The PDK used here is ASAP7 with modified .lib files: the timing, capacitance and power values were changed, while the .lef, .gds and wire RC files are unchanged. All results below are for the modified .lib, and differ from what the original PDK gives.

==> config.mk <==
export PLATFORM = asap7
export DESIGN_NAME = sweep_ctrl
export DESIGN_NICKNAME = d
export VERILOG_FILES = /design/src/rtl/sweep_ctrl.sv
export SDC_FILE = /design/constraint.sdc
export NUM_CORES = 1
export LEC_CHECK = 0
export BC_NLDM_LIB_FILES = /design/modified/asap7sc7p5t_AO_RVT_FF_nldm_211120.lib /design/modified/asap7sc7p5t_INVBUF_RVT_FF_nldm_220122.lib /design/modified/asap7sc7p5t_OA_RVT_FF_nldm_211120.lib /design/modified/asap7sc7p5t_SIMPLE_RVT_FF_nldm_211120.lib /design/modified/asap7sc7p5t_SEQ_RVT_FF_nldm_220123.lib
export BUFFER_PORTS_ARGS = -buffer_cell BUFx4_ASAP7_75t_R
export CELL_PAD_IN_SITES_DETAIL_PLACEMENT = 0
export CELL_PAD_IN_SITES_GLOBAL_PLACEMENT = 1
export CORE_UTILIZATION = 40
export CORNER = BC
export DETAILED_ROUTE_END_ITERATION = 10
export PLACE_DENSITY = 0.74
export SYNTH_ARGS = -nofsm -noshare
export SYNTH_HDL_FRONTEND = slang
export SYNTH_SLANG_ARGS = --single-unit
==> constraint.sdc <==
# times in ps, capacitances in fF
create_clock -name clk -period 510 [get_ports clk]
set_clock_uncertainty 20 [all_clocks]
set_input_delay 153 -clock clk [delete_from_list [all_inputs] [get_ports clk]]
set_output_delay 153 -clock clk [all_outputs]
set_load 5 [all_outputs]
==> src/rtl/sweep_ctrl.sv <==
// Frequency sweep sequencer for a sine generator: steps freq_word from f_start
// to f_stop (optionally back down), holding each value for a fixed dwell.
module sweep_ctrl #(
   parameter int FW = 8,
   parameter int DW = 16
) (
   input  logic          clk,
   input  logic          rst,
   input  logic          start,
   input  logic          abort,
   input  logic          mode,
   input  logic [FW-1:0] f_start,
   input  logic [FW-1:0] f_stop,
   input  logic [FW-1:0] f_step,
   input  logic [DW-1:0] dwell,
   output logic          gen_en,
   output logic [FW-1:0] freq_word,
   output logic          freq_upd,
   output logic          busy,
   output logic          done
);

   typedef enum logic [1:0] {IDLE, RUN_UP, RUN_DN, DONE} state_t;

   state_t        state, state_nxt;
   logic [FW-1:0] fw_nxt;
   logic          upd_nxt;
   logic [DW-1:0] cnt, cnt_nxt;
   logic          load;

   // Sweep parameters captured at start; step and hold are already forced to >= 1.
   logic          mode_q;
   logic [FW-1:0] lo, hi, step;
   logic [DW-1:0] hold;

   logic          dwell_end;
   logic [FW:0]   up_sum, dn_diff;
   logic [FW-1:0] up_val, dn_val;

   assign dwell_end = (cnt == hold - DW'(1));

   // One bit wider than the word so overflow/underflow is visible for clamping.
   assign up_sum  = {1'b0, freq_word} + {1'b0, step};
   assign dn_diff = {1'b0, freq_word} - {1'b0, step};
   assign up_val  = (up_sum >= {1'b0, hi}) ? hi : up_sum[FW-1:0];
   // The first down value is derived from freq_word, which equals hi at that point.
   assign dn_val  = (dn_diff[FW] || (dn_diff[FW-1:0] < lo)) ? lo : dn_diff[FW-1:0];

   // NOTE: every output of this block gets a default first, so no latches are inferred.
   always_comb begin
      state_nxt = state;
      fw_nxt    = freq_word;
      upd_nxt   = 1'b0;
      cnt_nxt   = cnt;
      load      = 1'b0;
      unique case (state)
         IDLE: begin
            if (start && !abort) begin
               load      = 1'b1;
               state_nxt = RUN_UP;
               fw_nxt    = f_start;
               upd_nxt   = 1'b1;
               cnt_nxt   = '0;
            end
         end
         RUN_UP: begin
            if (abort) begin
               state_nxt = IDLE;
               cnt_nxt   = '0;
            end else if (!dwell_end) begin
               cnt_nxt = cnt + DW'(1);
            end else if (freq_word >= hi) begin
               cnt_nxt = '0;
               if (mode_q && (lo < hi)) begin
                  state_nxt = RUN_DN;
                  fw_nxt    = dn_val;
                  upd_nxt   = 1'b1;
               end else begin
                  state_nxt = DONE;
               end
            end else begin
               fw_nxt  = up_val;
               upd_nxt = 1'b1;
               cnt_nxt = '0;
            end
         end
         RUN_DN: begin
            if (abort) begin
               state_nxt = IDLE;
               cnt_nxt   = '0;
            end else if (!dwell_end) begin
               cnt_nxt = cnt + DW'(1);
            end else if (freq_word <= lo) begin
               state_nxt = DONE;
               cnt_nxt   = '0;
            end else begin
               fw_nxt  = dn_val;
               upd_nxt = 1'b1;
               cnt_nxt = '0;
            end
         end
         DONE:    state_nxt = IDLE;
         default: state_nxt = IDLE;
      endcase
   end

   // NOTE: state uses non-blocking assignments so all registers update from the same pre-edge values.
   always_ff @(posedge clk or posedge rst) begin
      if (rst) begin
         state     <= IDLE;
         freq_word <= '0;
         freq_upd  <= 1'b0;
         cnt       <= '0;
         mode_q    <= 1'b0;
         lo        <= '0;
         hi        <= '0;
         step      <= '0;
         hold      <= '0;
      end else begin
         state     <= state_nxt;
         freq_word <= fw_nxt;
         freq_upd  <= upd_nxt;
         cnt       <= cnt_nxt;
         if (load) begin
            mode_q <= mode;
            lo     <= f_start;
            hi     <= f_stop;
            step   <= (f_step == '0) ? FW'(1) : f_step;
            hold   <= (dwell == '0) ? DW'(1) : dwell;
         end
      end
   end

   assign busy   = (state == RUN_UP) || (state == RUN_DN);
   assign gen_en = busy;
   assign done   = (state == DONE);

endmodule

==> asap7_excerpts/config.mk <==
# Some lines of asap7/config.mk
# A value set with ?= is a default, which the design's own settings replace.
export DONT_USE_CELLS          = *x1p*_ASAP7* *xp*_ASAP7*
export DONT_USE_CELLS          += SDF* ICG*
export PLACE_DENSITY ?= 0.60
export MIN_ROUTING_LAYER       ?= M2
export MIN_CLK_ROUTING_LAYER   ?= M4
export MAX_ROUTING_LAYER       ?= M7
==> asap7_excerpts/tech.lef <==
# Some lines of asap7/lef/asap7_tech_1x_201209.lef
LAYER M1
  TYPE ROUTING ;
  DIRECTION VERTICAL ;
  PITCH 0.036 ;
  WIDTH 0.018 ;
END M1
LAYER M2
  TYPE ROUTING ;
  DIRECTION HORIZONTAL ;
  WIDTH 0.018 ;
  PITCH 0.045 0.036 ;
END M2
LAYER M3
  TYPE ROUTING ;
  DIRECTION VERTICAL ;
  PITCH 0.036 ;
  WIDTH 0.018 ;
END M3
LAYER M4
  TYPE ROUTING ;
  DIRECTION HORIZONTAL ;
  PITCH 0.048 ;
  WIDTH 0.024 ;
END M4
LAYER M5
  TYPE ROUTING ;
  DIRECTION VERTICAL ;
  PITCH 0.048 ;
  WIDTH 0.024 ;
END M5
LAYER M6
  TYPE ROUTING ;
  DIRECTION HORIZONTAL ;
  PITCH 0.064 ;
  WIDTH 0.032 ;
END M6
LAYER M7
  TYPE ROUTING ;
  DIRECTION VERTICAL ;
  PITCH 0.064 ;
  WIDTH 0.032 ;
  TYPE ROUTING ;
  DIRECTION VERTICAL ;
END M7
# Some lines of asap7/lef/asap7sc7p5t_28_R_1x_220121a.lef
SITE asap7sc7p5t
  CLASS CORE ;
  SIZE 0.054 BY 0.270 ;
END asap7sc7p5t
==> asap7_excerpts/setRC.tcl <==
# Some lines of asap7/setRC.tcl
# Resistance in kohm and capacitance in fF, per um of wire. Final timing uses extracted values instead.
set_layer_rc -layer M2 -resistance 4.62311E-02 -capacitance 1.84542E-01
set_layer_rc -layer M3 -resistance 3.63251E-02 -capacitance 1.53955E-01
set_layer_rc -layer M4 -resistance 2.03083E-02 -capacitance 1.89434E-01
set_layer_rc -layer M5 -resistance 1.93005E-02 -capacitance 1.71593E-01
set_layer_rc -layer M6 -resistance 1.18619E-02 -capacitance 1.76146E-01
set_layer_rc -layer M7 -resistance 1.25311E-02 -capacitance 1.47030E-01
set_wire_rc -signal -resistance 3.23151E-02 -capacitance 1.73323E-01
set_wire_rc -clock -resistance 5.13971E-02 -capacitance 1.44549E-01
==> asap7_excerpts/modified/cells.lib <==
/* modified .lib: these are not the original PDK's values */
/* Excerpt of the modified library that the flow read. Cells: for some kinds of gate, the type with
   the most instances after synthesis of the first run. Some cells of the worst setup path after
   layout of the first run are included. Some of that path's arcs have their delay table, with only
   the index points near the path's slews and loads. Where several tables fit an arc's edges, the
   slowest sets its delay; tables that set no delay on this path are left out. The other tables are
   samples, cut to their first index points. All files have the units and conditions of the first.
   Everything else is left out. */
/* /design/modified/asap7sc7p5t_AO_RVT_FF_nldm_211120.lib (modified) */
library (asap7sc7p5t_AO_RVT_FF_nldm_211120) {
  delay_model : table_lookup;
  capacitive_load_unit (1,ff);
  leakage_power_unit : "1pW";
  time_unit : "1ps";
  voltage_unit : "1V";
  input_threshold_pct_fall : 50;
  input_threshold_pct_rise : 50;
  nom_voltage : 0.77;
  output_threshold_pct_fall : 50;
  output_threshold_pct_rise : 50;
  slew_lower_threshold_pct_fall : 10;
  slew_lower_threshold_pct_rise : 10;
  slew_upper_threshold_pct_fall : 90;
  slew_upper_threshold_pct_rise : 90;
  lu_table_template (delay_template_7x7_x1) {
    variable_1 : input_net_transition;
    variable_2 : total_output_net_capacitance;
  }
  cell (AO21x1_ASAP7_75t_R) {
    area : 0.08748;
    leakage_power () {
      value : 63.1516;
    }
    pin (Y) {
      direction : output;
      function : "(A1 * A2) + (B)";
    }
    pin (A1) {
      direction : input;
      capacitance : 0.725409;
      rise_capacitance : 0.725409;
      fall_capacitance : 0.715568;
    }
    pin (A2) {
      direction : input;
      capacitance : 0.741982;
      rise_capacitance : 0.741982;
      fall_capacitance : 0.741781;
    }
    pin (B) {
      direction : input;
      capacitance : 0.742322;
      rise_capacitance : 0.733377;
      fall_capacitance : 0.742322;
    }
  }
  cell (AO21x2_ASAP7_75t_R) {
    area : 0.10206;
    pin (Y) {
      direction : output;
      function : "(A1 * A2) + (B)";
      timing () {
        related_pin : "A2";
        timing_sense : positive_unate;
        timing_type : combinational;
        cell_fall (delay_template_7x7_x1) {
          index_1 ("10, 20, 40");
          index_2 ("11.52, 23.04");
          values ( \
            "30.9108, 44.1052", \
            "33.7763, 46.9582", \
            "38.7483, 51.9516" \
          );
        }
      }
    }
    pin (A1) {
      direction : input;
      capacitance : 0.724973;
      rise_capacitance : 0.724973;
      fall_capacitance : 0.717101;
    }
    pin (A2) {
      direction : input;
      capacitance : 0.743603;
      rise_capacitance : 0.743514;
      fall_capacitance : 0.743603;
    }
    pin (B) {
      direction : input;
      capacitance : 0.743899;
      rise_capacitance : 0.735481;
      fall_capacitance : 0.743899;
    }
  }
}
/* /design/modified/asap7sc7p5t_INVBUF_RVT_FF_nldm_220122.lib (modified) */
library (asap7sc7p5t_INVBUF_RVT_FF_nldm_211120) {
  lu_table_template (delay_template_7x7_x1) {
    variable_1 : input_net_transition;
    variable_2 : total_output_net_capacitance;
  }
  cell (BUFx2_ASAP7_75t_R) {
    area : 0.0729;
    leakage_power () {
      value : 63.4944;
    }
    pin (Y) {
      direction : output;
      function : "A";
      timing () {
        related_pin : "A";
        timing_sense : positive_unate;
        timing_type : combinational;
        cell_rise (delay_template_7x7_x1) {
          index_1 ("5, 10");
          index_2 ("1.44, 2.88");
          values ( \
            "9.49642, 11.2079", \
            "10.6375, 12.3446" \
          );
        }
      }
    }
    pin (A) {
      direction : input;
      capacitance : 0.565501;
      rise_capacitance : 0.565501;
      fall_capacitance : 0.565172;
    }
  }
  cell (INVx1_ASAP7_75t_R) {
    area : 0.04374;
    leakage_power () {
      value : 22.5052;
    }
    pin (Y) {
      direction : output;
      function : "!A";
      timing () {
        related_pin : "A";
        timing_sense : negative_unate;
        timing_type : combinational;
        cell_rise (delay_template_7x7_x1) {
          index_1 ("5, 10, 20");
          index_2 ("0.72, 1.44, 2.88");
          values ( \
            "3.08884, 4.26332, 6.56316", \
            "3.96784, 5.26345, 7.55292", \
            "5.2118, 6.93276, 9.64458" \
          );
        }
      }
    }
    pin (A) {
      direction : input;
      capacitance : 0.868319;
      rise_capacitance : 0.868271;
      fall_capacitance : 0.868319;
    }
  }
}
/* /design/modified/asap7sc7p5t_OA_RVT_FF_nldm_211120.lib (modified) */
library (asap7sc7p5t_OA_RVT_FF_nldm_211120) {
  lu_table_template (delay_template_7x7_x1) {
    variable_1 : input_net_transition;
    variable_2 : total_output_net_capacitance;
  }
  power_lut_template (power_template_7x7_x1) {
    variable_1 : input_transition_time;
    variable_2 : total_output_net_capacitance;
  }
  cell (OA211x2_ASAP7_75t_R) {
    area : 0.11664;
    pin (Y) {
      direction : output;
      function : "(A1 * B * C) + (A2 * B * C)";
      timing () {
        related_pin : "B";
        timing_sense : positive_unate;
        timing_type : combinational;
        when : "(A1 * !A2 * C)";
        cell_rise (delay_template_7x7_x1) {
          index_1 ("10, 20");
          index_2 ("1.44, 2.88");
          values ( \
            "22.8951, 26.0265", \
            "25.2224, 28.3543" \
          );
        }
      }
    }
    pin (A1) {
      direction : input;
      capacitance : 0.470814;
      rise_capacitance : 0.466876;
      fall_capacitance : 0.470814;
    }
    pin (A2) {
      direction : input;
      capacitance : 0.496265;
      rise_capacitance : 0.495958;
      fall_capacitance : 0.496265;
    }
    pin (B) {
      direction : input;
      capacitance : 0.380205;
      rise_capacitance : 0.380205;
      fall_capacitance : 0.374353;
    }
    pin (C) {
      direction : input;
      capacitance : 0.389117;
      rise_capacitance : 0.389117;
      fall_capacitance : 0.382054;
    }
  }
  cell (OA21x2_ASAP7_75t_R) {
    area : 0.10206;
    leakage_power () {
      value : 97.0823;
    }
    pin (Y) {
      direction : output;
      function : "(A1 * B) + (A2 * B)";
      internal_power () {
        related_pin : "B";
        when : "(!A1 * A2)";
        rise_power (power_template_7x7_x1) {
          index_1 ("5, 10, 20");
          index_2 ("1.44, 2.88, 5.76");
          values ( \
            "0.271953, 0.284538, 0.298563", \
            "0.264563, 0.276313, 0.291083", \
            "0.258606, 0.267015, 0.272194" \
          );
        }
      }
    }
    pin (A1) {
      direction : input;
      capacitance : 0.537971;
      rise_capacitance : 0.530804;
      fall_capacitance : 0.537971;
    }
    pin (A2) {
      direction : input;
      capacitance : 0.564186;
      rise_capacitance : 0.564186;
      fall_capacitance : 0.564126;
    }
    pin (B) {
      direction : input;
      capacitance : 0.553599;
      rise_capacitance : 0.553599;
      fall_capacitance : 0.547449;
    }
  }
}
/* /design/modified/asap7sc7p5t_SIMPLE_RVT_FF_nldm_211120.lib (modified) */
library (asap7sc7p5t_SIMPLE_RVT_FF_nldm_250407) {
  lu_table_template (delay_template_7x7) {
    variable_1 : input_net_transition;
    variable_2 : total_output_net_capacitance;
  }
  power_lut_template (power_template_7x7) {
    variable_1 : input_transition_time;
    variable_2 : total_output_net_capacitance;
  }
  cell (AND3x1_ASAP7_75t_R) {
    area : 0.08748;
    cell_leakage_power : 63.1927;
    leakage_power () {
      value : 63.1927;
    }
    pin (Y) {
      direction : output;
      function : "(A * B * C)";
      timing () {
        related_pin : "A";
        timing_sense : positive_unate;
        timing_type : combinational;
        cell_rise (delay_template_7x7) {
          index_1 ("5, 10");
          index_2 ("0.72, 1.44, 2.88");
          values ( \
            "11.8655, 13.7939, 17.0868", \
            "12.8114, 14.7291, 18.0169" \
          );
        }
      }
    }
    pin (A) {
      direction : input;
      capacitance : 0.633722;
      rise_capacitance : 0.632849;
      fall_capacitance : 0.633722;
    }
    pin (B) {
      direction : input;
      capacitance : 0.594074;
      rise_capacitance : 0.594074;
      fall_capacitance : 0.583238;
    }
    pin (C) {
      direction : input;
      capacitance : 0.626054;
      rise_capacitance : 0.626054;
      fall_capacitance : 0.614474;
    }
  }
  cell (MAJx2_ASAP7_75t_R) {
    area : 0.13122;
    cell_leakage_power : 68.8392;
    leakage_power () {
      value : 68.8392;
    }
    pin (Y) {
      direction : output;
      function : "(A * B) + (A * C) + (B * C)";
      timing () {
        related_pin : "C";
        timing_sense : positive_unate;
        timing_type : combinational;
        when : "(!A * B)";
        cell_fall (delay_template_7x7) {
          index_1 ("5, 10, 20");
          index_2 ("1.44, 2.88");
          values ( \
            "19.4787, 22.0238", \
            "20.8327, 23.3755", \
            "23.2751, 25.8125" \
          );
        }
      }
    }
    pin (A) {
      direction : input;
      capacitance : 0.699694;
      rise_capacitance : 0.699694;
      fall_capacitance : 0.69937;
    }
    pin (B) {
      direction : input;
      capacitance : 1.32574;
      rise_capacitance : 1.31403;
      fall_capacitance : 1.32574;
    }
    pin (C) {
      direction : input;
      capacitance : 1.14168;
      rise_capacitance : 1.13898;
      fall_capacitance : 1.14168;
    }
  }
  cell (NAND2x1_ASAP7_75t_R) {
    area : 0.08748;
    cell_leakage_power : 62.7996;
    leakage_power () {
      value : 62.7996;
    }
    pin (Y) {
      direction : output;
      function : "(!A) + (!B)";
      timing () {
        related_pin : "B";
        timing_sense : negative_unate;
        timing_type : combinational;
        cell_rise (delay_template_7x7) {
          index_1 ("10, 20, 40");
          index_2 ("0.72, 1.44");
          values ( \
            "8.03799, 10.2139", \
            "10.3476, 13.2252", \
            "13.7296, 17.4997" \
          );
        }
      }
      internal_power () {
        related_pin : "B";
        rise_power (power_template_7x7) {
          index_1 ("5, 10, 20");
          index_2 ("0.72, 1.44, 2.88");
          values ( \
            "0.476545, 0.521018, 0.56171", \
            "0.434637, 0.473222, 0.518102", \
            "0.419822, 0.442905, 0.473872" \
          );
        }
      }
    }
    pin (A) {
      direction : input;
      capacitance : 0.927923;
      rise_capacitance : 0.927923;
      fall_capacitance : 0.898967;
    }
    pin (B) {
      direction : input;
      capacitance : 0.929273;
      rise_capacitance : 0.927888;
      fall_capacitance : 0.929273;
    }
  }
  cell (NOR2x1_ASAP7_75t_R) {
    area : 0.08748;
    cell_leakage_power : 23.3952;
    leakage_power () {
      value : 23.3952;
    }
    pin (Y) {
      direction : output;
      function : "(!A * !B)";
      timing () {
        related_pin : "A";
        timing_sense : negative_unate;
        timing_type : combinational;
        cell_rise (delay_template_7x7) {
          index_1 ("5, 10");
          index_2 ("0.72, 1.44");
          values ( \
            "3.98137, 5.08985", \
            "4.69651, 5.84037" \
          );
        }
      }
    }
    pin (A) {
      direction : input;
      capacitance : 1.02407;
      rise_capacitance : 0.989585;
      fall_capacitance : 1.02407;
    }
    pin (B) {
      direction : input;
      capacitance : 1.03794;
      rise_capacitance : 1.03794;
      fall_capacitance : 1.0361;
    }
  }
  cell (OR2x2_ASAP7_75t_R) {
    area : 0.08748;
    cell_leakage_power : 56.6035;
    leakage_power () {
      value : 56.6035;
    }
    pin (Y) {
      direction : output;
      function : "(A) + (B)";
    }
    pin (A) {
      direction : input;
      capacitance : 0.602825;
      rise_capacitance : 0.589587;
      fall_capacitance : 0.602825;
    }
    pin (B) {
      direction : input;
      capacitance : 0.600644;
      rise_capacitance : 0.600644;
      fall_capacitance : 0.600045;
    }
  }
  cell (OR3x2_ASAP7_75t_R) {
    area : 0.10206;
    pin (Y) {
      direction : output;
      function : "(A) + (B) + (C)";
      timing () {
        related_pin : "B";
        timing_sense : positive_unate;
        timing_type : combinational;
        cell_fall (delay_template_7x7) {
          index_1 ("5, 10, 20");
          index_2 ("2.88, 5.76");
          values ( \
            "16.3643, 19.2414", \
            "17.01, 19.8903", \
            "18.3745, 21.2564" \
          );
        }
      }
    }
    pin (A) {
      direction : input;
      capacitance : 0.6873;
      rise_capacitance : 0.6873;
      fall_capacitance : 0.686213;
    }
    pin (B) {
      direction : input;
      capacitance : 0.643791;
      rise_capacitance : 0.631357;
      fall_capacitance : 0.643791;
    }
    pin (C) {
      direction : input;
      capacitance : 0.675578;
      rise_capacitance : 0.661886;
      fall_capacitance : 0.675578;
    }
  }
  cell (TIEHIx1_ASAP7_75t_R) {
    area : 0.04374;
    cell_leakage_power : 0.570798;
    leakage_power () {
      value : 0.570798;
    }
    pin (H) {
      direction : output;
      function : "1";
    }
  }
  cell (XNOR2x2_ASAP7_75t_R) {
    area : 0.16038;
    cell_leakage_power : 95.7063;
    leakage_power () {
      value : 95.7063;
    }
    pin (Y) {
      direction : output;
      function : "(A * B) + (!A * !B)";
    }
    pin (A) {
      direction : input;
      capacitance : 1.01731;
      rise_capacitance : 1.01128;
      fall_capacitance : 1.01731;
    }
    pin (B) {
      direction : input;
      capacitance : 0.95348;
      rise_capacitance : 0.95348;
      fall_capacitance : 0.863124;
    }
  }
  cell (XOR2x2_ASAP7_75t_R) {
    area : 0.16038;
    pin (Y) {
      direction : output;
      function : "(A * !B) + (!A * B)";
      timing () {
        related_pin : "B";
        timing_sense : positive_unate;
        timing_type : combinational;
        when : "!A";
        cell_fall (delay_template_7x7) {
          index_1 ("40, 80");
          index_2 ("1.44, 2.88");
          values ( \
            "22.5449, 24.8082", \
            "27.5907, 29.9688" \
          );
        }
      }
    }
    pin (A) {
      direction : input;
      capacitance : 0.936076;
      rise_capacitance : 0.863596;
      fall_capacitance : 0.936076;
    }
    pin (B) {
      direction : input;
      capacitance : 1.01684;
      rise_capacitance : 1.01684;
      fall_capacitance : 1.01069;
    }
  }
}
/* /design/modified/asap7sc7p5t_SEQ_RVT_FF_nldm_220123.lib (modified) */
library (asap7sc7p5t_SEQ_RVT_FF_nldm_220123) {
  lu_table_template (delay_template_7x7) {
    variable_1 : input_net_transition;
    variable_2 : total_output_net_capacitance;
  }
  power_lut_template (passive_power_template_7x1) {
    variable_1 : input_transition_time;
  }
  cell (DFFASRHQNx1_ASAP7_75t_R) {
    area : 0.37908;
    leakage_power () {
      value : 104.869;
    }
    pin (QN) {
      direction : output;
      function : "IQN";
      timing () {
        related_pin : "CLK";
        timing_sense : non_unate;
        timing_type : rising_edge;
        cell_fall (delay_template_7x7) {
          index_1 ("10, 20");
          index_2 ("2.88, 5.76, 11.52");
          values ( \
            "46.8457, 56.1872, 71.2563", \
            "49.5661, 58.9081, 73.9746" \
          );
        }
      }
    }
    pin (CLK) {
      direction : input;
      capacitance : 0.583656;
      rise_capacitance : 0.583656;
      fall_capacitance : 0.583431;
      internal_power () {
        when : "(!D * !RESETN * !SETN * !QN)";
        rise_power (passive_power_template_7x1) {
          index_1 ("5, 10");
          values ( \
            "0.37464, 0.369219" \
          );
        }
      }
    }
    pin (D) {
      direction : input;
      capacitance : 0.723178;
      rise_capacitance : 0.723178;
      fall_capacitance : 0.719793;
    }
    pin (RESETN) {
      direction : input;
      capacitance : 0.931374;
      rise_capacitance : 0.931374;
      fall_capacitance : 0.928351;
    }
    pin (SETN) {
      direction : input;
      capacitance : 1.35077;
      rise_capacitance : 1.34805;
      fall_capacitance : 1.35077;
    }
    ff (IQN,IQNN) {
      clear : "!SETN";
      clocked_on : "CLK";
      next_state : "!D";
      preset : "!RESETN";
    }
  }
}
(results with the modified .lib)
The excerpt's cells in the synthesized netlist of the first run
Instances and area: DFFASRHQNx1 (count 68, area 25.777 sq um); INVx1 (count 57, area 2.493 sq um); NAND2x1 (count 55, area 4.811 sq um); OA21x2 (count 48, area 4.899 sq um); AO21x1 (count 36, area 3.149 sq um); AND3x1 (count 32, area 2.799 sq um); BUFx2 (count 32, area 2.333 sq um); XNOR2x2 (count 23, area 3.689 sq um); XOR2x2 (count 22, area 3.528 sq um); MAJx2 (count 18, area 2.362 sq um); OR2x2 (count 15, area 1.312 sq um); OA211x2 (count 14, area 1.633 sq um); NOR2x1 (count 10, area 0.875 sq um); AO21x2 (count 2, area 0.204 sq um); OR3x2 (count 1, area 0.102 sq um); TIEHIx1 (count 1, area 0.044 sq um); other types (29) (count 170, area 22.337 sq um); all cells (count 604, area 82.348 sq um).

Slew, load and delay along the final worst setup path of the first run
Loads are pin plus wire capacitance. Wire resistance can move a delay away from a plain table lookup.

Path type: register to register. Launch clock arrival: 34.6 ps.

Arcs: DFFASRHQNx1 (timing arc CLK->QN, edges rise->fall, input wire delay 0.0 ps, slew at the input 15.8 ps, fanout 12, output load 10.39 fF, cell delay 69.4 ps, output arrival 104.0 ps); OA222x2 (timing arc C2->Y, edges fall->fall, input wire delay 1.0 ps, slew at the input 64.2 ps, fanout 4, output load 3.49 fF, cell delay 42.1 ps, output arrival 147.1 ps); OR3x2 (timing arc B->Y, edges fall->fall, input wire delay 0.2 ps, slew at the input 17.7 ps, fanout 4, output load 4.65 fF, cell delay 19.6 ps, output arrival 166.8 ps); MAJx2 (timing arc C->Y, edges fall->fall, input wire delay 0.5 ps, slew at the input 12.0 ps, fanout 1, output load 0.74 fF, cell delay 20.1 ps, output arrival 187.4 ps); OA21x2 (timing arc A2->Y, edges fall->fall, input wire delay 0.1 ps, slew at the input 9.0 ps, fanout 1, output load 1.23 fF, cell delay 19.2 ps, output arrival 206.7 ps); MAJx2 (timing arc C->Y, edges fall->fall, input wire delay 0.1 ps, slew at the input 8.2 ps, fanout 1, output load 1.20 fF, cell delay 19.9 ps, output arrival 226.7 ps); MAJx2 (timing arc C->Y, edges fall->fall, input wire delay 0.1 ps, slew at the input 9.9 ps, fanout 1, output load 2.01 fF, cell delay 21.7 ps, output arrival 248.5 ps); FAx1 (timing arc CI->SN, edges fall->fall, input wire delay 0.2 ps, slew at the input 11.3 ps, fanout 3, output load 2.59 fF, cell delay 51.2 ps, output arrival 299.9 ps); XOR2x2 (timing arc B->Y, edges fall->fall, input wire delay 0.3 ps, slew at the input 55.4 ps, fanout 1, output load 0.55 fF, cell delay 23.1 ps, output arrival 323.2 ps); OA211x2 (timing arc B->Y, edges fall->fall, input wire delay 0.0 ps, slew at the input 6.3 ps, fanout 2, output load 2.15 fF, cell delay 29.8 ps, output arrival 353.1 ps); AO21x2 (timing arc A2->Y, edges fall->fall, input wire delay 0.1 ps, slew at the input 14.2 ps, fanout 13, output load 12.27 fF, cell delay 31.7 ps, output arrival 384.9 ps); NAND2x1 (timing arc B->Y, edges fall->rise, input wire delay 3.0 ps, slew at the input 36.7 ps, fanout 1, output load 0.59 fF, cell delay 12.5 ps, output arrival 400.4 ps); OA211x2 (timing arc B->Y, edges rise->rise, input wire delay 0.1 ps, slew at the input 15.9 ps, fanout 1, output load 1.10 fF, cell delay 23.5 ps, output arrival 424.0 ps); OA31x2 (timing arc A2->Y, edges rise->rise, input wire delay 0.1 ps, slew at the input 10.4 ps, fanout 1, output load 0.87 fF, cell delay 21.6 ps, output arrival 445.7 ps).

Arrival time: 445.7 ps. Data required time: 512.6 ps. Path slack: 66.9 ps.

(results with the modified .lib)
==> results of run 1 <==
[power groups by stage]
stage                     registers, uW  clock network (uW)  logic [uW]
after floorplan                     436                   0        1910
after global placement              525                   0        1930
after detailed placement            526                   0        1940
after CTS                           520                 295        1950
after global routing                530                 302        2010
final                               521                 293        1950
[state kept, by name, summed over array words and instances, names as in the netlist]
register / cells
hold: 16
freq_word: 8
mode_q: 1
step: 8
lo: 8
freq_upd: 1
cnt: 16
state: 2
hi: 8
[cells in the mapped netlist (15+ instances only)]
| cell | count |
|---|---|
| NAND2x1 | 55 |
| OA21x2 | 48 |
| DFFASRHQNx1 | 68 |
| XOR2x2 | 22 |
| INVx1 | 57 |
| XNOR2x2 | 23 |
| AND3x1 | 32 |
| AO21x1 | 36 |
| MAJx2 | 18 |
| AND2x2 | 29 |
| BUFx2 | 32 |
| OR2x2 | 15 |
[through the flow]
step	std cells	hold WS (ps)	total power (uW)	setup slack (ps)
finish	814	27.45	2769	66.88
global placement	798	27.26	2457	78.24
detailed placement	798	27.55	2470	73.05
floorplan	671	24.77	2345	102.2
global route	814	29.33	2840	57.76
CTS	814	28.10	2763	70.46
[kinds of logic after synthesis]
logic type                 count (synthesis)
xor gates and xnor gates                  45
AOI/OAI and AO/OA                        181
and+or+nand+nor                          193
adders and majority gates                 21
DFF                                       68
buffers and inverters                     95
other                                      1
[layout make-up]
type | instances | area (sq um)
clock buffers | 11 | 1.793
clock inverters | 5 | 0.4082
fillers | 1083 | 107.3
inverters | 58 | 2.552
multi-input cells | 440 | 51.03
flip-flops and latches | 68 | 25.78
well taps | 104 | 3.033
tie cells | 68 | 2.974
repair buffers | 60 | 6.065
[worst min-delay path, cell delays in order, from the launching register on]
cell and delay, ps:
DFFASRHQNx1 45, NAND2x1 7, AND3x1 8
[final timing paths]
check                                         start                        to  slack [ps]  cells after the start
hold / removal                   cnt[8]$_DFFE_PP0P_        cnt[8]$_DFFE_PP0P_          27                      2
setup reg to reg           freq_word[2]$_DFFE_PP0P_  freq_word[0]$_DFFE_PP0P_          67                     13
hold reg to reg                  cnt[8]$_DFFE_PP0P_        cnt[8]$_DFFE_PP0P_          27                      2
max in group asynchronous                       rst        cnt[0]$_DFFE_PP0P_         289                      3
min in group asynchronous                       rst         hi[3]$_DFFE_PP0P_         103                      2
setup / recovery           freq_word[2]$_DFFE_PP0P_  freq_word[0]$_DFFE_PP0P_          67                     13
[metal layers]
layer	up-vias	track usage [%]
M7	-	0
M6	0	0
M5	0	1.869
M4	34	2.022
M3	347	15.75
M2	3516	22.14
M1	2267	-
==> flow_summary.toml, run 1 <==
[yosys]
yosys.area.top_type_share_pct = 31.30
synthDistinctLibCells = 45
synth_top_area_cell = "DFFASRHQNx1"
synth_warnings = 1
synth_seq_cells = 68
synth-xor-area-share_pct = 8.764
synth-compound-area-share_pct = 27.44
syn_avg_cell_area_sq_um = 0.1363
syn_inst = 604
yosys.area_share.simple_pct = 22.15
synth_ff_type = "DFFASRHQNx1"
synth.area.top_cells = "DFFASRHQNx1, OA21x2, NAND2x1, XNOR2x2, XOR2x2"
synth_comb_area_leader = "compound AO/OA/AOI/OAI gates"
syn-cell-area_sq_um = 82.35
synth_adder_area_share_pct = 3.612
async_flop_share_pct = 100.0
ys_seq_area_share_pct = 31.30

[route]
drtIter0Drc = 143
wirelength_m2_microns = 803
wl_per_cell_microns = 2.291
ant_nets = 0
routed-wl-m3_microns = 859
via_per_inst = 7.572
drt_wl_total_microns = 1865
num_vias = 6164
dr_wl_m4_microns = 164
drc_errors = 0
highest_layer = "M5"
drt_pass1_iterations = 4

[power]
seqPwrFrac_pct = 18.8
powerDensity_nw_per_um2 = 29570
power.internal_uw = 1740
vdd_drop_max_v = 0.007432
pwr-share-comb_pct = 70.6
power_switching_uw = 1029
switching_share_pct = 37.16
leakage_uw = 0.03563
clkPwrFrac_pct = 10.6

[job]
maxCapViolations = 0

[floorplanning]
fp.dieArea_sq_um = 267.3
die_height_microns = 16.35
ios = 57
die_x_microns = 16.35
rows = 52
core-area_sq_um = 200.9
start_util_pct = 40.99

[worst_setup_path]
crit_family = "compound AO/OA/AOI/OAI gates"
critical_path.max_stage_delay_ps = 69
path_common_cell = "MAJx2"
required_ps = 513
path_cells = "OA222x2 -> OR3x2 -> MAJx2 -> OA21x2 -> MAJx2 -> MAJx2 -> FAx1 -> XOR2x2 -> OA211x2 -> AO21x2 -> NAND2x1 -> OA211x2 -> OA31x2"
start_kind = "flip-flop"
path_buf_inv = 0
slowest_stage = "DFFASRHQNx1"
crit_path_end_kind = "flip-flop"
critPathMaxFanout = 13
critPathKind = "reg2reg"
cp.arrival_ps = 446

[global_route]
grt_overflow = 0
grt_pass1_wl_microns = 2888
grt_usage_pct = 8.532
grt_pass1_vias = 5543
grt_start_max_net_pins = 60

[min_path]
holdCritPathClass = "reg2reg"

[place]
io_buffer_count = 56
gp_congestion = 0.5814
dpl.hpwl_microns = 1436
placed_cell_area_sq_um = 91.43

[finish]
final_area_sq_um = 93.63
layout_common_cells = "DFFASRHQNx1, TIEHIx1, BUFx4"
drive_above_1_share_pct = 38.31
nets = 753
antenna_cells = 0
final_util_pct = 46.60
area_delta_synth_final_pct = 13.70

[cts]
clkSlewWorstSetupHoldPaths_ps = 16
clock_sinks = 68
post-cts-setup-buffers = 0
ctsHoldBuffers = 0
cts_inserted_buffers = 9
root_buffer = "BUFx4"
h-tree-depth = 3
cts_resized = 0
cts_tree = "built"
worstSkewPairLatency_ps = 36
ctsLongestPathBuffers = 2

[timing]
setup_tns_ps = 0
rsz0062_at_grt = "false"
layout_worst_path_cycle_share_pct = 86.89
slew_viol_final = 0
slew-limit-headroom_pct = 57.21
min_period_ps = 443.1
fmax_mhz = 2257
final-setup-viol-count = 0
hold_viol_final = 0
tightestPinTransition_ps = 136.9

[outcome]
outcome = "completed"
No activity file was read; power rests on OpenSTA's default activity.
==> run 2, diff against run 1 <==
==> constraint.sdc (replaced) <==
# times in ps, capacitances in fF
create_clock -name clk -period 510 [get_ports clk]
set_clock_uncertainty 20 [all_clocks]
set_input_delay 51 -clock clk [delete_from_list [all_inputs] [get_ports clk]]
set_output_delay 51 -clock clk [all_outputs]
set_load 5 [all_outputs]
(results with the modified .lib)
==> flow_summary.toml, run 2 (synthesized netlist as in run 1, its figures left out) <==
[global_route]
grt_usage_pct = 8.494
grt_pass1_wl_microns = 2889
grt_pass1_vias = 5621
grt_overflow = 0
grt_start_max_net_pins = 44

[finish]
final_area_sq_um = 93.57
layout_common_cells = "DFFASRHQNx1, TIEHIx1, BUFx4"
antenna_cells = 0
drive_above_1_share_pct = 38.31
nets = 753
reg_top3 = "cnt x16, hold x16"
area_delta_synth_final_pct = 13.63

[power]
leakage_uw = 0.03552
clkPwrFrac_pct = 9.3
vdd_drop_max_v = 0.007185
power.internal_uw = 1706
power_switching_uw = 1018
switching_share_pct = 37.39
seqPwrFrac_pct = 19.2
powerDensity_nw_per_um2 = 29110
pwr-share-comb_pct = 71.6

[job]
maxCapViolations = 0

[timing]
holdWs_ps = 5.760
slew_viol_final = 0
min_period_ps = 448.4
tightestPinTransition_ps = 111.8
slew-limit-headroom_pct = 65.07
fmax_mhz = 2230
rsz0062_at_grt = "false"
hold_viol_final = 0
final-setup-viol-count = 0
layout_worst_path_cycle_share_pct = 87.91
setup_tns_ps = 0

[worst_setup_path]
path_cells = "OA222x2 -> OR3x2 -> MAJx2 -> OA21x2 -> MAJx2 -> MAJx2 -> FAx1 -> XOR2x2 -> OA211x2 -> AO21x2 -> NAND2x1 -> OA211x2 -> OA31x2"
start_kind = "flip-flop"
critPathMaxFanout = 13
crit_path_end_kind = "flip-flop"
path_common_cell = "MAJx2"
critical_path.max_stage_delay_ps = 69
slowest_stage = "DFFASRHQNx1"
cp.arrival_ps = 451
critPathKind = "reg2reg"
required_ps = 512

[cts]
post-cts-setup-buffers = 0
ctsHoldBuffers = 0
clkSlewWorstSetupHoldPaths_ps = 15
cts_inserted_buffers = 9
root_buffer = "BUFx4"
h-tree-depth = 3
worstSkewPairLatency_ps = 36
cts_tree = "built"
cts_resized = 0
ctsLongestPathBuffers = 2
clock_sinks = 68

[min_path]
holdCritPathClass = "in2reg"

[floorplanning]
fp.dieArea_sq_um = 267.3
core-area_sq_um = 200.9
die_x_microns = 16.35
ios = 57
start_util_pct = 40.99
die_height_microns = 16.35
rows = 52

[place]
dpl.hpwl_microns = 1445
gp_congestion = 0.5826
io_buffer_count = 56
placed_cell_area_sq_um = 91.66

[outcome]
outcome = "completed"

[route]
via_per_inst = 7.577
drt_pass1_iterations = 4
wl_per_cell_microns = 2.280
num_vias = 6168
ant_nets = 0
drt_wl_total_microns = 1856
drtIter0Drc = 187
drc_errors = 0
## run 2: worst paths after layout
kind                       slack (ps)                       end                      from  cells past startpoint
hold reg to reg                    28        cnt[8]$_DFFE_PP0P_        cnt[8]$_DFFE_PP0P_                      2
hold / removal                      6       step[7]$_DFFE_PP0P_                 f_step[7]                      3
max in group asynchronous         398  freq_word[1]$_DFFE_PP0P_                       rst                      3
setup / recovery                   62  freq_word[0]$_DFFE_PP0P_  freq_word[2]$_DFFE_PP0P_                     13
setup reg to reg                   62  freq_word[0]$_DFFE_PP0P_  freq_word[2]$_DFFE_PP0P_                     13
min in group asynchronous          13         hi[4]$_DFFE_PP0P_                       rst                      2
## run 2: power groups by stage
stage | Sequential (uW) | Clock (uW) | Combinational [uW]
2_1_floorplan | 436 | 0 | 1910
6_report | 522 | 252 | 1950
5_1_grt | 531 | 260 | 2010
3_3_place_gp | 525 | 0 | 1930
4_1_cts | 521 | 254 | 1940
3_5_place_dp | 526 | 0 | 1940
## run 2: area by class of cell
class	instances	area [sq um]
fill	1029	107.3
multi-input combinational	440	51.03
sequential	68	25.78
timing repair buffer	60	6.299
tap	104	3.033
tie	68	2.974
inverter	58	2.552
clock buffer	12	1.589
clock inverter	4	0.3208
## run 2: metrics by stage
step                cells  utilization [%]  total power (uW)  setup WS [ps]
finish                814            46.57              2724          61.64
global route          814            46.57              2798          54.15
CTS                   814            46.57              2720          65.72
detailed placement    798            45.62              2467          68.77
global placement      797            45.46              2456          77.67
floorplan             671                -              2345          102.2
## run 2: layer usage
layer,routed length [microns],track usage (%),vias up
M7,0,0,-
M5,42,1.869,0
M2,804,22.07,3528
M3,846,15.41,334
M1,-,-,2267
M6,0,0,0
M4,163,2.332,39
## run 2: critical path: cells and delay by family, from the launching register on
family	cells	cell delay, ps
simple gates	2	32
fa+ha+maj	4	116
xor+xnor	1	24
compound gates	6	167
flops	1	69
